$ cat src/rtl/series_sequencer_if.sv
// Control bundle between the series sequencer and its power-series datapath.
// The master side is the sequencer: it samples start/gt and drives every
// load/init/select strobe plus the busy/done status.
interface series_sequencer_if;
  logic start;
  logic gt;
  logic ldx;
  logic ldy;
  logic ldr;
  logic ldt;
  logic ldadr;
  logic initr;
  logic initt;
  logic zadr;
  logic xmult;
  logic coeffmult;
  logic busy;
  logic done;

  modport master (
    input  start, gt,
    output ldx, ldy, ldr, ldt, ldadr, initr, initt, zadr, xmult, coeffmult, busy, done
  );

  modport slave (
    output start, gt,
    input  ldx, ldy, ldr, ldt, ldadr, initr, initt, zadr, xmult, coeffmult, busy, done
  );
endinterface

$ cat src/rtl/series_sequencer.sv
// Sequencer for the truncated power-series evaluator. Each term is produced as
// term_k = term_(k-1) * (-x^2) * ratio_k on the shared multiplier (MULX then
// MULC), checked against y, and accumulated into result in ACC. The run ends
// when the comparator says the term is negligible or MAX_TERMS are summed.
module series_sequencer #(
  parameter int unsigned MAX_TERMS = 8
) (
  input  logic                clk,
  input  logic                rst,
  series_sequencer_if.master  bus
);

  typedef enum logic [2:0] {
    StIdle,
    StLoad,
    StAcc,
    StMulx,
    StMulc,
    StChk,
    StDone
  } state_e;

  typedef struct packed {
    logic ldx;
    logic ldy;
    logic ldr;
    logic ldt;
    logic ldadr;
    logic initr;
    logic initt;
    logic zadr;
    logic xmult;
    logic coeffmult;
    logic busy;
    logic done;
  } ctrl_t;

  localparam logic [4:0] MaxTerms = 5'(MAX_TERMS);

  state_e     state_q, state_d;
  logic [4:0] cnt_q, cnt_d;
  logic [4:0] cnt_inc;
  ctrl_t      ctrl_q, ctrl_d;

  assign cnt_inc = cnt_q + 5'd1;

  // Next state and term counter; start is only honoured while not busy.
  always_comb begin
    state_d = state_q;
    cnt_d   = cnt_q;
    case (state_q)
      StIdle: if (bus.start) state_d = StLoad;
      StLoad: begin
        cnt_d   = '0;
        state_d = StAcc;
      end
      StAcc: begin
        cnt_d   = cnt_inc;
        state_d = (cnt_inc == MaxTerms) ? StDone : StMulx;
      end
      StMulx: state_d = StMulc;
      StMulc: state_d = StChk;
      // A term below threshold is dropped, not accumulated.
      StChk:  state_d = bus.gt ? StDone : StAcc;
      StDone: if (bus.start) state_d = StLoad;
      default: state_d = StIdle;
    endcase
  end

  // Control word for the upcoming state, so outputs leave the flops glitch-free.
  always_comb begin
    ctrl_d = '0;
    case (state_d)
      StLoad: begin
        ctrl_d.ldx   = 1'b1;
        ctrl_d.ldy   = 1'b1;
        ctrl_d.initr = 1'b1;
        ctrl_d.initt = 1'b1;
        ctrl_d.zadr  = 1'b1;
        ctrl_d.busy  = 1'b1;
      end
      StAcc: begin
        ctrl_d.ldr  = 1'b1;
        ctrl_d.busy = 1'b1;
      end
      StMulx: begin
        ctrl_d.xmult = 1'b1;
        ctrl_d.ldt   = 1'b1;
        ctrl_d.busy  = 1'b1;
      end
      StMulc: begin
        ctrl_d.coeffmult = 1'b1;
        ctrl_d.ldt       = 1'b1;
        ctrl_d.ldadr     = 1'b1;
        ctrl_d.busy      = 1'b1;
      end
      StChk:   ctrl_d.busy = 1'b1;
      StDone:  ctrl_d.done = 1'b1;
      default: ctrl_d = '0;
    endcase
  end

  // State, counter and registered Moore outputs; reset aborts a run at once.
  always_ff @(posedge clk) begin
    if (rst) begin
      state_q <= StIdle;
      cnt_q   <= '0;
      ctrl_q  <= '0;
    end else begin
      state_q <= state_d;
      cnt_q   <= cnt_d;
      ctrl_q  <= ctrl_d;
    end
  end

  assign bus.ldx       = ctrl_q.ldx;
  assign bus.ldy       = ctrl_q.ldy;
  assign bus.ldr       = ctrl_q.ldr;
  assign bus.ldt       = ctrl_q.ldt;
  assign bus.ldadr     = ctrl_q.ldadr;
  assign bus.initr     = ctrl_q.initr;
  assign bus.initt     = ctrl_q.initt;
  assign bus.zadr      = ctrl_q.zadr;
  assign bus.xmult     = ctrl_q.xmult;
  assign bus.coeffmult = ctrl_q.coeffmult;
  assign bus.busy      = ctrl_q.busy;
  assign bus.done      = ctrl_q.done;

endmodule

$ cat src/flat_wrapper.sv
// flat-port wrapper written by rule: the top's interface ports become plain ports
module series_sequencer_flat 
#(
  parameter int unsigned MAX_TERMS = 8
)
  (clk, rst, bus_start, bus_gt, bus_ldx, bus_ldy, bus_ldr, bus_ldt, bus_ldadr, bus_initr, bus_initt, bus_zadr, bus_xmult, bus_coeffmult, bus_busy, bus_done);
  series_sequencer_if bus_i ();
  input  logic clk;
  input  logic rst;
  input wire logic [$bits(bus_i.start)-1:0] bus_start;
  input wire logic [$bits(bus_i.gt)-1:0] bus_gt;
  output wire logic [$bits(bus_i.ldx)-1:0] bus_ldx;
  output wire logic [$bits(bus_i.ldy)-1:0] bus_ldy;
  output wire logic [$bits(bus_i.ldr)-1:0] bus_ldr;
  output wire logic [$bits(bus_i.ldt)-1:0] bus_ldt;
  output wire logic [$bits(bus_i.ldadr)-1:0] bus_ldadr;
  output wire logic [$bits(bus_i.initr)-1:0] bus_initr;
  output wire logic [$bits(bus_i.initt)-1:0] bus_initt;
  output wire logic [$bits(bus_i.zadr)-1:0] bus_zadr;
  output wire logic [$bits(bus_i.xmult)-1:0] bus_xmult;
  output wire logic [$bits(bus_i.coeffmult)-1:0] bus_coeffmult;
  output wire logic [$bits(bus_i.busy)-1:0] bus_busy;
  output wire logic [$bits(bus_i.done)-1:0] bus_done;
  assign bus_i.start = bus_start;
  assign bus_i.gt = bus_gt;
  assign bus_ldx = bus_i.ldx;
  assign bus_ldy = bus_i.ldy;
  assign bus_ldr = bus_i.ldr;
  assign bus_ldt = bus_i.ldt;
  assign bus_ldadr = bus_i.ldadr;
  assign bus_initr = bus_i.initr;
  assign bus_initt = bus_i.initt;
  assign bus_zadr = bus_i.zadr;
  assign bus_xmult = bus_i.xmult;
  assign bus_coeffmult = bus_i.coeffmult;
  assign bus_busy = bus_i.busy;
  assign bus_done = bus_i.done;
  series_sequencer #(.MAX_TERMS(MAX_TERMS)) u_core (.clk(clk), .rst(rst), .bus(bus_i));
endmodule
$ cat config.mk
export PLATFORM = asap7
export DESIGN_NAME = series_sequencer_flat
export DESIGN_NICKNAME = d
export VERILOG_FILES = /design/src/rtl/series_sequencer_if.sv /design/src/rtl/series_sequencer.sv /design/src/flat_wrapper.sv
export SDC_FILE = /design/constraint.sdc
export NUM_CORES = 1
export LEC_CHECK = 0
export BUFFER_PORTS_ARGS = -buffer_cell BUFx4_ASAP7_75t_R
export CAP_MARGIN = 25
export CORE_MARGIN = 1
export CORE_UTILIZATION = 30
export CORNER = TC
export CTS_CLUSTER_SIZE = 24
export DETAILED_ROUTE_END_ITERATION = 10
export PLACE_DENSITY = 0.55
export REMOVE_ABC_BUFFERS = 1
export SLEW_MARGIN = 40
export SYNTH_ARGS = -nofsm -noshare
export SYNTH_HDL_FRONTEND = slang
export SYNTH_SLANG_ARGS = --single-unit
$ cat constraint.sdc
# times in ps, capacitances in fF
create_clock -name clk -period 220 [get_ports clk]
set_input_delay 44 -clock clk [delete_from_list [all_inputs] [get_ports clk]]
set_output_delay 44 -clock clk [all_outputs]
set_load 2 [all_outputs]
==> results of run 1 <==
[power groups by stage]
stage / Clock, uW / Combinational (uW) / Sequential [uW]
after floorplan: 0 / 23.6 / 93.0
after global placement: 0 / 40.6 / 91.4
after detailed placement: 0 / 40.7 / 91.5
after CTS: 60.5 / 40.8 / 88.0
after global routing: 63.9 / 42.4 / 88.2
final: 59.6 / 40.6 / 88.0
[layout make-up]
type	count	area share, %
Clock buffer	4	2.903
Inverter	20	6.006
Multi-Input combinational cell	50	35.94
Sequential cell	15	30.03
Tap cell	44	8.809
Timing Repair Buffer	24	16.32
[placed cells by master, fill, tap and decap left out, drive strengths merged, types with 2 or more instances in the layout]
| cell | netlist | layout |
|---|---|---|
| AND2 | 5 | 5 |
| AND3 | 4 | 4 |
| AND4 | 3 | 3 |
| AO21 | 5 | 5 |
| AO221 | 2 | 2 |
| AO32 | 3 | 3 |
| AOI21 | 2 | 2 |
| BUF | 9 | 28 |
| DFFHQN | 15 | 15 |
| INV | 20 | 20 |
| NAND2 | 3 | 3 |
| OA211 | 4 | 4 |
| OR2 | 2 | 2 |
| OR3 | 8 | 8 |
| OR4 | 2 | 2 |
[sequential cells by signal, summed over array words and instances, names as in the netlist]
name                  count
u_core.bus.done           1
u_core.bus.zadr           1
u_core.bus.xmult          1
u_core.cnt_q              5
u_core.bus.ldt            1
u_core.bus.ldr            1
u_core.state_q            3
u_core.bus.busy           1
u_core.bus.coeffmult      1
[logic make-up after synthesis]
group                    Yosys count  share of synthesized area (%)
AO/OA/AOI/OAI                     19                          19.33
adder cells (fa/ha/maj)            1                          1.167
buffers and inverters             29                          14.53
AND/OR/NAND/NOR                   29                          24.64
XOR/XNOR                           1                          1.427
flip-flops                        15                          38.91
[layer usage]
layer,vias to the layer above,part of all wire [%],GRT usage (%)
M4,14,5.6,0.4994
M6,0,0,0
M2,412,38,8.040
M3,50,50,8.058
M1,350,-,-
M7,-,0,0
M5,0,6.1,2.883
[cells in the mapped netlist (2+ instances only)]
cell and count:
OR4x1 2, DFFHQNx1 15, OR3x1 7, BUFx3 2
AO32x1 3, AOI21x1 2, AND4x1 2, BUFx2 6
AO221x1 2, NAND2x1 3, AO21x1 5, INVx1 20
OA211x2 4, AND2x2 5, AND3x1 3
[path summary, 6_finish.rpt]
kind | startpoint | slack, ps | to
setup reg to reg | u_core.state_q[0]$_SDFF_PP0_ | 13 | u_core.bus.zadr$_SDFF_PP0_
hold / removal | rst | 17 | u_core.cnt_q[4]$_SDFFE_PP0P_
hold reg to reg | u_core.cnt_q[4]$_SDFFE_PP0P_ | 78 | u_core.cnt_q[4]$_SDFFE_PP0P_
setup / recovery | u_core.state_q[0]$_SDFF_PP0_ | 13 | u_core.bus.zadr$_SDFF_PP0_
[stage by stage]
step	utilization, %	TNS, ps	hold slack [ps]	setup WS, ps
floorplan	-	-15.09	38.71	-8.000
global placement	39.37	0	67.79	13.63
detailed placement	39.37	0	67.91	11.04
CTS	40.54	0	16.37	12.80
global route	40.54	0	14.14	5.072
finish	40.54	0	16.86	12.94
==> impl_metrics.ini, run 1 <==
[floorplanning]
initial_core_util_pct = 31.29
core_area_sq_um = 35.93
rows = 22
ioPinCount = 16
die_h_um = 8.121
die_area_sq_um = 65.95
fp.dieW_um = 8.121

[routing]
routedWlPerCell_um = 1.255
wl_m3_um = 98
wirelength_um = 197
drt_first_pass_iters = 3
drtIter0Drc = 20
vias_per_cell = 5.261
via_count = 826
drc_errors = 0
wl_m4_um = 11
wl_m2_um = 74
drtAntennaViolNets = 0

[placement]
globalplace.congestion = 0.4574
port_buffers = 15
hpwl_um = 156.2
place_inst = 153
place_area_sq_um = 14.14

[synthesis]
yosys-top-cells-area = DFFHQNx1 39%, INVx1 7.8%, OR3x1 5.4%, OA211x2 4.2%, AND2x2 3.9%
synth.avg_cell_area_sq_um = 0.1196
synth-main-ff-cell = DFFHQNx1
syn_inst = 94
ys_ff_latch = 15
yosysUniqueCellTypes = 28
synthesis.area_sq_um = 11.24
synth_top_area_share_pct = 38.91
synthArstFlopShare_pct = 0
yosysTopAreaCell = DFFHQNx1
yosys_warnings = 1
ys_seq_area_share_pct = 38.91

[global_route]
grt_pass1_wl_um = 330
overflow = 0
track_usage_pct = 3.983
grt_max_degree = 12
grt_pass1_vias = 765

[worst_setup_path]
worstPathMaxFanout = 7
critical_path_arrival_ps = 242
critical_path_class = register to register
startpoint_type = register
critical_path_depth = 4
critPathSlowestCell = DFFHQNx1
critical-path-top-delay-family = flip-flops
rr_worst_depth = 4
end_kind = register
worstPathBufferInverterCount = 1
crit_chain = INVx1 -> OA211x2 -> AO221x1 -> AND4x2
required_ps = 255
cp_slowest_stage_delay_ps = 76

[outcome]
outcome = finished clean

[cells_and_area]
fin_cells = 157
fin_area_sq_um = 14.57
multi_input_area_sq_um = 5.234
drive_gt1_share_pct = 39.82
fin_nets = 118
final-seq-area_sq_um = 4.374
fill_cells = 185
diodes = 0
area_growth_pct = 29.57

[power]
p_comb_share_pct = 21.6
power_frac_seq_pct = 46.7
powerDensity_nw_per_um2 = 12920
switchingPower_uw = 47.88
leakagePower_uw = 0.01411
ir_worst_vdd_mv = 2.933
clockPowerShare_pct = 31.7
total_power_uw = 188.2
swShare_pct = 25.44
intPower_uw = 140.3

[timing]
timing.fmax_mhz = 4830
relSlewSlack_pct = 78.92
setup_violations = 0
period_share_pct = 94.12
period_needed_ps = 207.1
rsz0062_at_grt = no
hold_viol = 0
worstMarginPinSlew_ps = 67.44
fin_skew_ps = 3.628
final_max_slew_viol_count = 0

[run]
cap_violations = 0

[cts]
clock-root-buffer = BUFx2
numCtsBuffers = 3
cts_tree = built
cts-resized-gates = 0
clock-sinks = 15
cts_setup_buffers = 0
h-tree-depth = 1
worstSkewPairLatency_ps = 44
cts.clk_slew.worst_paths_ps = 29
clk_path_buf_depth = 2
cts_hold_buf = 0

[hold_path]
holdCritPathClass = primary input to register
hold_path_depth = 2
No activity file was read; power rests on OpenSTA's default activity.
==> run 2, diff against run 1 <==
CORE_MARGIN = 1.5   (was 1)
SKIP_CTS_REPAIR_TIMING = 1   (was unset)
==> run 2 against run 1 <==
First-iteration DRC count increased by 20%. Sequential share of layout area increased by 0.64 points. Cell count decreased by 1.3%.
==> impl_metrics.ini, run 2 (synthesized netlist as in run 1, its figures left out) <==
[routing]
via_count = 830
vias_per_cell = 5.355
drc_errors = 0
wirelength_um = 210
routedWlPerCell_um = 1.355
drt_first_pass_iters = 3
drtIter0Drc = 24
drtAntennaViolNets = 0

[cells_and_area]
fill_cells = 206
final_cell_mix = 20 x INVx1, 15 x BUFx4, 15 x DFFHQNx1, 7 x OR3x1, 6 x BUFx3
layout_commonest_cell = INVx1
area_growth_pct = 26.85
regMostFlops = u_core.cnt_q
top_regs = u_core.cnt_q: 5 flops, u_core.state_q: 3 flops
largest_register_ff_count = 5
multi_input_area_sq_um = 5.234
final-seq-area_sq_um = 4.374
diodes = 0
final_core_util_pct = 39.34
fin_nets = 116
drive_gt1_share_pct = 38.74
fin_cells = 155

[cts]
cts_tree = built
h-tree-depth = 1
clk_path_buf_depth = 2
numCtsBuffers = 3
clock-root-buffer = BUFx2
cts.clk_slew.worst_paths_ps = 28
worstSkewPairLatency_ps = 43
clock-sinks = 15

[worst_setup_path]
critical_path_class = register to register
startpoint_type = register
end_kind = register
worstPathMaxFanout = 6
required_ps = 252
critical_path_arrival_ps = 235
rrSetupSlack_ps = 17

[placement]
dp_slack_ps = 16.67
port_buffers = 15
globalplace.congestion = 0.4538
hpwl_um = 165
place_inst = 151

[run]
cap_violations = 0

[floorplanning]
die_h_um = 9.121
rows = 22
initial_core_util_pct = 31.01
core_area_sq_um = 36.25
fp.dieW_um = 9.121
die_area_sq_um = 83.19
ioPinCount = 16

[power]
swShare_pct = 27.47
ir_worst_vdd_mv = 2.586
switchingPower_uw = 47.42
p_comb_share_pct = 23.5
total_power_uw = 172.6
powerDensity_nw_per_um2 = 12100
intPower_uw = 125.2
clockPowerShare_pct = 25.8
power_frac_seq_pct = 50.7
leakagePower_uw = 0.01351

[global_route]
track_usage_pct = 3.303
overflow = 0
grt_pass1_wl_um = 361
grt_pass1_vias = 803
grt_max_degree = 12

[timing]
setup_violations = 0
worstMarginPinSlew_ps = 71.81
hold_viol = 0
period_share_pct = 92.21
timing.fmax_mhz = 4929
rsz0062_at_grt = no
tns_ps = 0
period_needed_ps = 202.9
relSlewSlack_pct = 77.56
fin_ws_ps = 17.14
final_max_slew_viol_count = 0
fin_skew_ps = 3.364

[hold_path]
holdCritPathClass = primary input to register

[outcome]
outcome = finished clean
[run 2: area by class of cell]
type	instances	area share (%)
Timing Repair Buffer	22	15.44
Multi-Input combinational cell	50	36.71
Inverter	20	6.135
Clock buffer	4	2.045
Tap cell	44	8.998
Sequential cell	15	30.67
[run 2: through the flow]
step	hold slack [ps]	instance area [sq um]
3_5_place_dp	67.51	13.97
6_report	16.99	14.26
2_1_floorplan	38.71	10.48
3_3_place_gp	66.94	13.97
4_1_cts	15.38	14.26
5_1_grt	14.68	14.26
[run 2: worst paths after layout]
kind	start	endpoint	depth (start not counted)
worst max-delay path	u_core.state_q[1]$_SDFF_PP0_	u_core.bus.ldt$_SDFF_PP0_	4
worst min register to register	u_core.cnt_q[4]$_SDFFE_PP0P_	u_core.cnt_q[4]$_SDFFE_PP0P_	2
worst max register to register	u_core.state_q[1]$_SDFF_PP0_	u_core.bus.ldt$_SDFF_PP0_	4
worst min-delay path	rst	u_core.cnt_q[4]$_SDFFE_PP0P_	2
[run 2: routing by layer]
metal / share of wire (%) / wire [um] / up-vias / global-route usage (%)
M5: 5.2 / 11 / 0 / 2.071
M2: 41 / 86 / 443 / 6.650
M1: - / - / 346 / -
M6: 0 / 0 / 0 / 0
M3: 50 / 105 / 29 / 6.659
M4: 2.9 / 6 / 12 / 0.7136
M7: 0 / 0 / - / 0
[run 2: critical path: stages (launching register included)]
cell	delay, ps
DFFHQNx1	61
INVx1	28
AND3x1	44
AND3x2	36
OR2x6	22
[run 2: power by group through the flow]
stage | Sequential [uW] | Combinational (uW) | Clock [uW]
2_1_floorplan | 93.0 | 23.6 | 0
3_5_place_dp | 91.0 | 40.8 | 0
5_1_grt | 87.7 | 42.6 | 47.7
3_3_place_gp | 90.9 | 40.5 | 0
6_report | 87.5 | 40.5 | 44.6
4_1_cts | 87.5 | 40.8 | 45.8
==> run 3, diff against run 2 <==
PLACE_DENSITY = unset   (was 0.55)
SLEW_MARGIN = unset   (was 40)
==> run 3 against run 2 <==
Worst hold slack worse by 1.5 ps. Die area stayed put. Cell count is 0.65% lower. Via count is 2.9% higher. Worst setup slack worse by 5.7 ps. Utilization hardly changed. Flip-flop and latch count stayed put. Largest cell class unchanged. Largest power group unchanged. Highest routed layer unchanged.
==> impl_metrics.ini, run 3 (synthesized netlist as in run 1, its figures left out) <==
[timing]
rsz0062_at_grt = no
period_needed_ps = 208.5
tns_ps = 0
timing.fmax_mhz = 4795
worstMarginPinSlew_ps = 67.27
hold_viol = 0
final_max_slew_viol_count = 0
fin_ws_ps = 11.46
setup_violations = 0
relSlewSlack_pct = 78.98
period_share_pct = 94.79
fin_skew_ps = 3.979

[cells_and_area]
area_growth_pct = 26.72
regMostFlops = u_core.cnt_q
diodes = 0
drive_gt1_share_pct = 38.18
layout_commonest_cell = INVx1
largest_register_ff_count = 5
final_cell_mix = 20 x INVx1, 15 x BUFx4, 15 x DFFHQNx1, 7 x OR3x1, 6 x BUFx3
top_regs = u_core.cnt_q: 5 flops, u_core.state_q: 3 flops
fin_cells = 154
fin_nets = 115

[power]
leakagePower_uw = 0.01339
ir_worst_vdd_mv = 3.510
powerDensity_nw_per_um2 = 13080

[routing]
drtIter0Drc = 10
routedWlPerCell_um = 1.305
wl_m3_um = 99
drtAntennaViolNets = 0
vias_per_cell = 5.545
wirelength_um = 201
drt_first_pass_iters = 4
via_count = 854
drc_errors = 0
wl_m4_um = 17
wl_m2_um = 73

[cts]
h-tree-depth = 1
clock-root-buffer = BUFx2
clock-sinks = 15
cts.clk_slew.worst_paths_ps = 29
clk_path_buf_depth = 2
numCtsBuffers = 3
worstSkewPairLatency_ps = 44
cts_tree = built

[worst_setup_path]
required_ps = 254
startpoint_type = register
critical_path_class = register to register
rr_worst_depth = 4
critical_path_arrival_ps = 242
end_kind = register
worstPathMaxFanout = 7

[global_route]
grt_pass1_vias = 766
grt_max_degree = 12
grt_pass1_wl_um = 343
track_usage_pct = 3.103
overflow = 0

[floorplanning]
fp.dieW_um = 9.121
core_area_sq_um = 36.25
rows = 22
die_area_sq_um = 83.19
die_h_um = 9.121
ioPinCount = 16
initial_core_util_pct = 31.01

[placement]
dp_slack_ps = 9.596
place_inst = 150
hpwl_um = 161.5
globalplace.congestion = 0.4538
port_buffers = 15

[hold_path]
holdCritPathClass = primary input to register
hold_path_depth = 2

[run]
cap_violations = 0

[outcome]
outcome = finished clean
==> run 3: final timing paths <==
| path | slack [ps] | startpoint | to |
|---|---|---|---|
| worst max-delay path | 11 | u_core.state_q[0]$_SDFF_PP0_ | u_core.bus.zadr$_SDFF_PP0_ |
| worst min-delay path | 15 | rst | u_core.cnt_q[4]$_SDFFE_PP0P_ |
| worst max register to register | 11 | u_core.state_q[0]$_SDFF_PP0_ | u_core.bus.zadr$_SDFF_PP0_ |
| worst min register to register | 76 | u_core.state_q[1]$_SDFF_PP0_ | u_core.bus.coeffmult$_SDFF_PP0_ |
==> run 3: cell type report <==
class / instances / area, sq um
Tap cell: 44 / 1.283
Sequential cell: 15 / 4.374
Clock buffer: 4 / 0.4228
Multi-Input combinational cell: 50 / 5.234
Inverter: 20 / 0.8748
Timing Repair Buffer: 21 / 2.056
Fill cell: 188 / 22.00
==> run 3: metal layers <==
metal | track usage, % | vias to the layer above | part of all wire (%)
M7 | 0 | - | 0
M6 | 0 | 0 | 0
M5 | 1.381 | 0 | 5.5
M4 | 1.284 | 11 | 8.5
M3 | 6.184 | 60 | 49
M2 | 6.266 | 439 | 36
M1 | - | 344 | -
==> run 3: metrics by stage <==
stage	hold WS (ps)	util (%)	cell area [sq um]	power, uW
final	15.46	39.30	14.24	186.3
after global routing	14.16	39.30	14.24	191.4
after CTS	14.73	39.30	14.24	187.5
after detailed placement	67.49	38.13	13.82	130.6
after global placement	67.39	38.13	13.82	130.6
after floorplan	38.71	-	10.48	116.6
==> run 3: power breakdown <==
| group | internal, uW | switching, uW | total (uW) |
|---|---|---|---|
| clock | 33.0 | 26.2 | 59.2 |
| combinational | 20.7 | 18.6 | 39.3 |
| sequential | 85.4 | 2.42 | 87.8 |
| total | 139 | 47.2 | 186 |
==> run 3: critical path, cell delays in order, from the launching register on <==
cell and delay (ps):
DFFHQNx1 75, INVx1 30, OA211x2 33, AO221x1 25
AND4x2 36
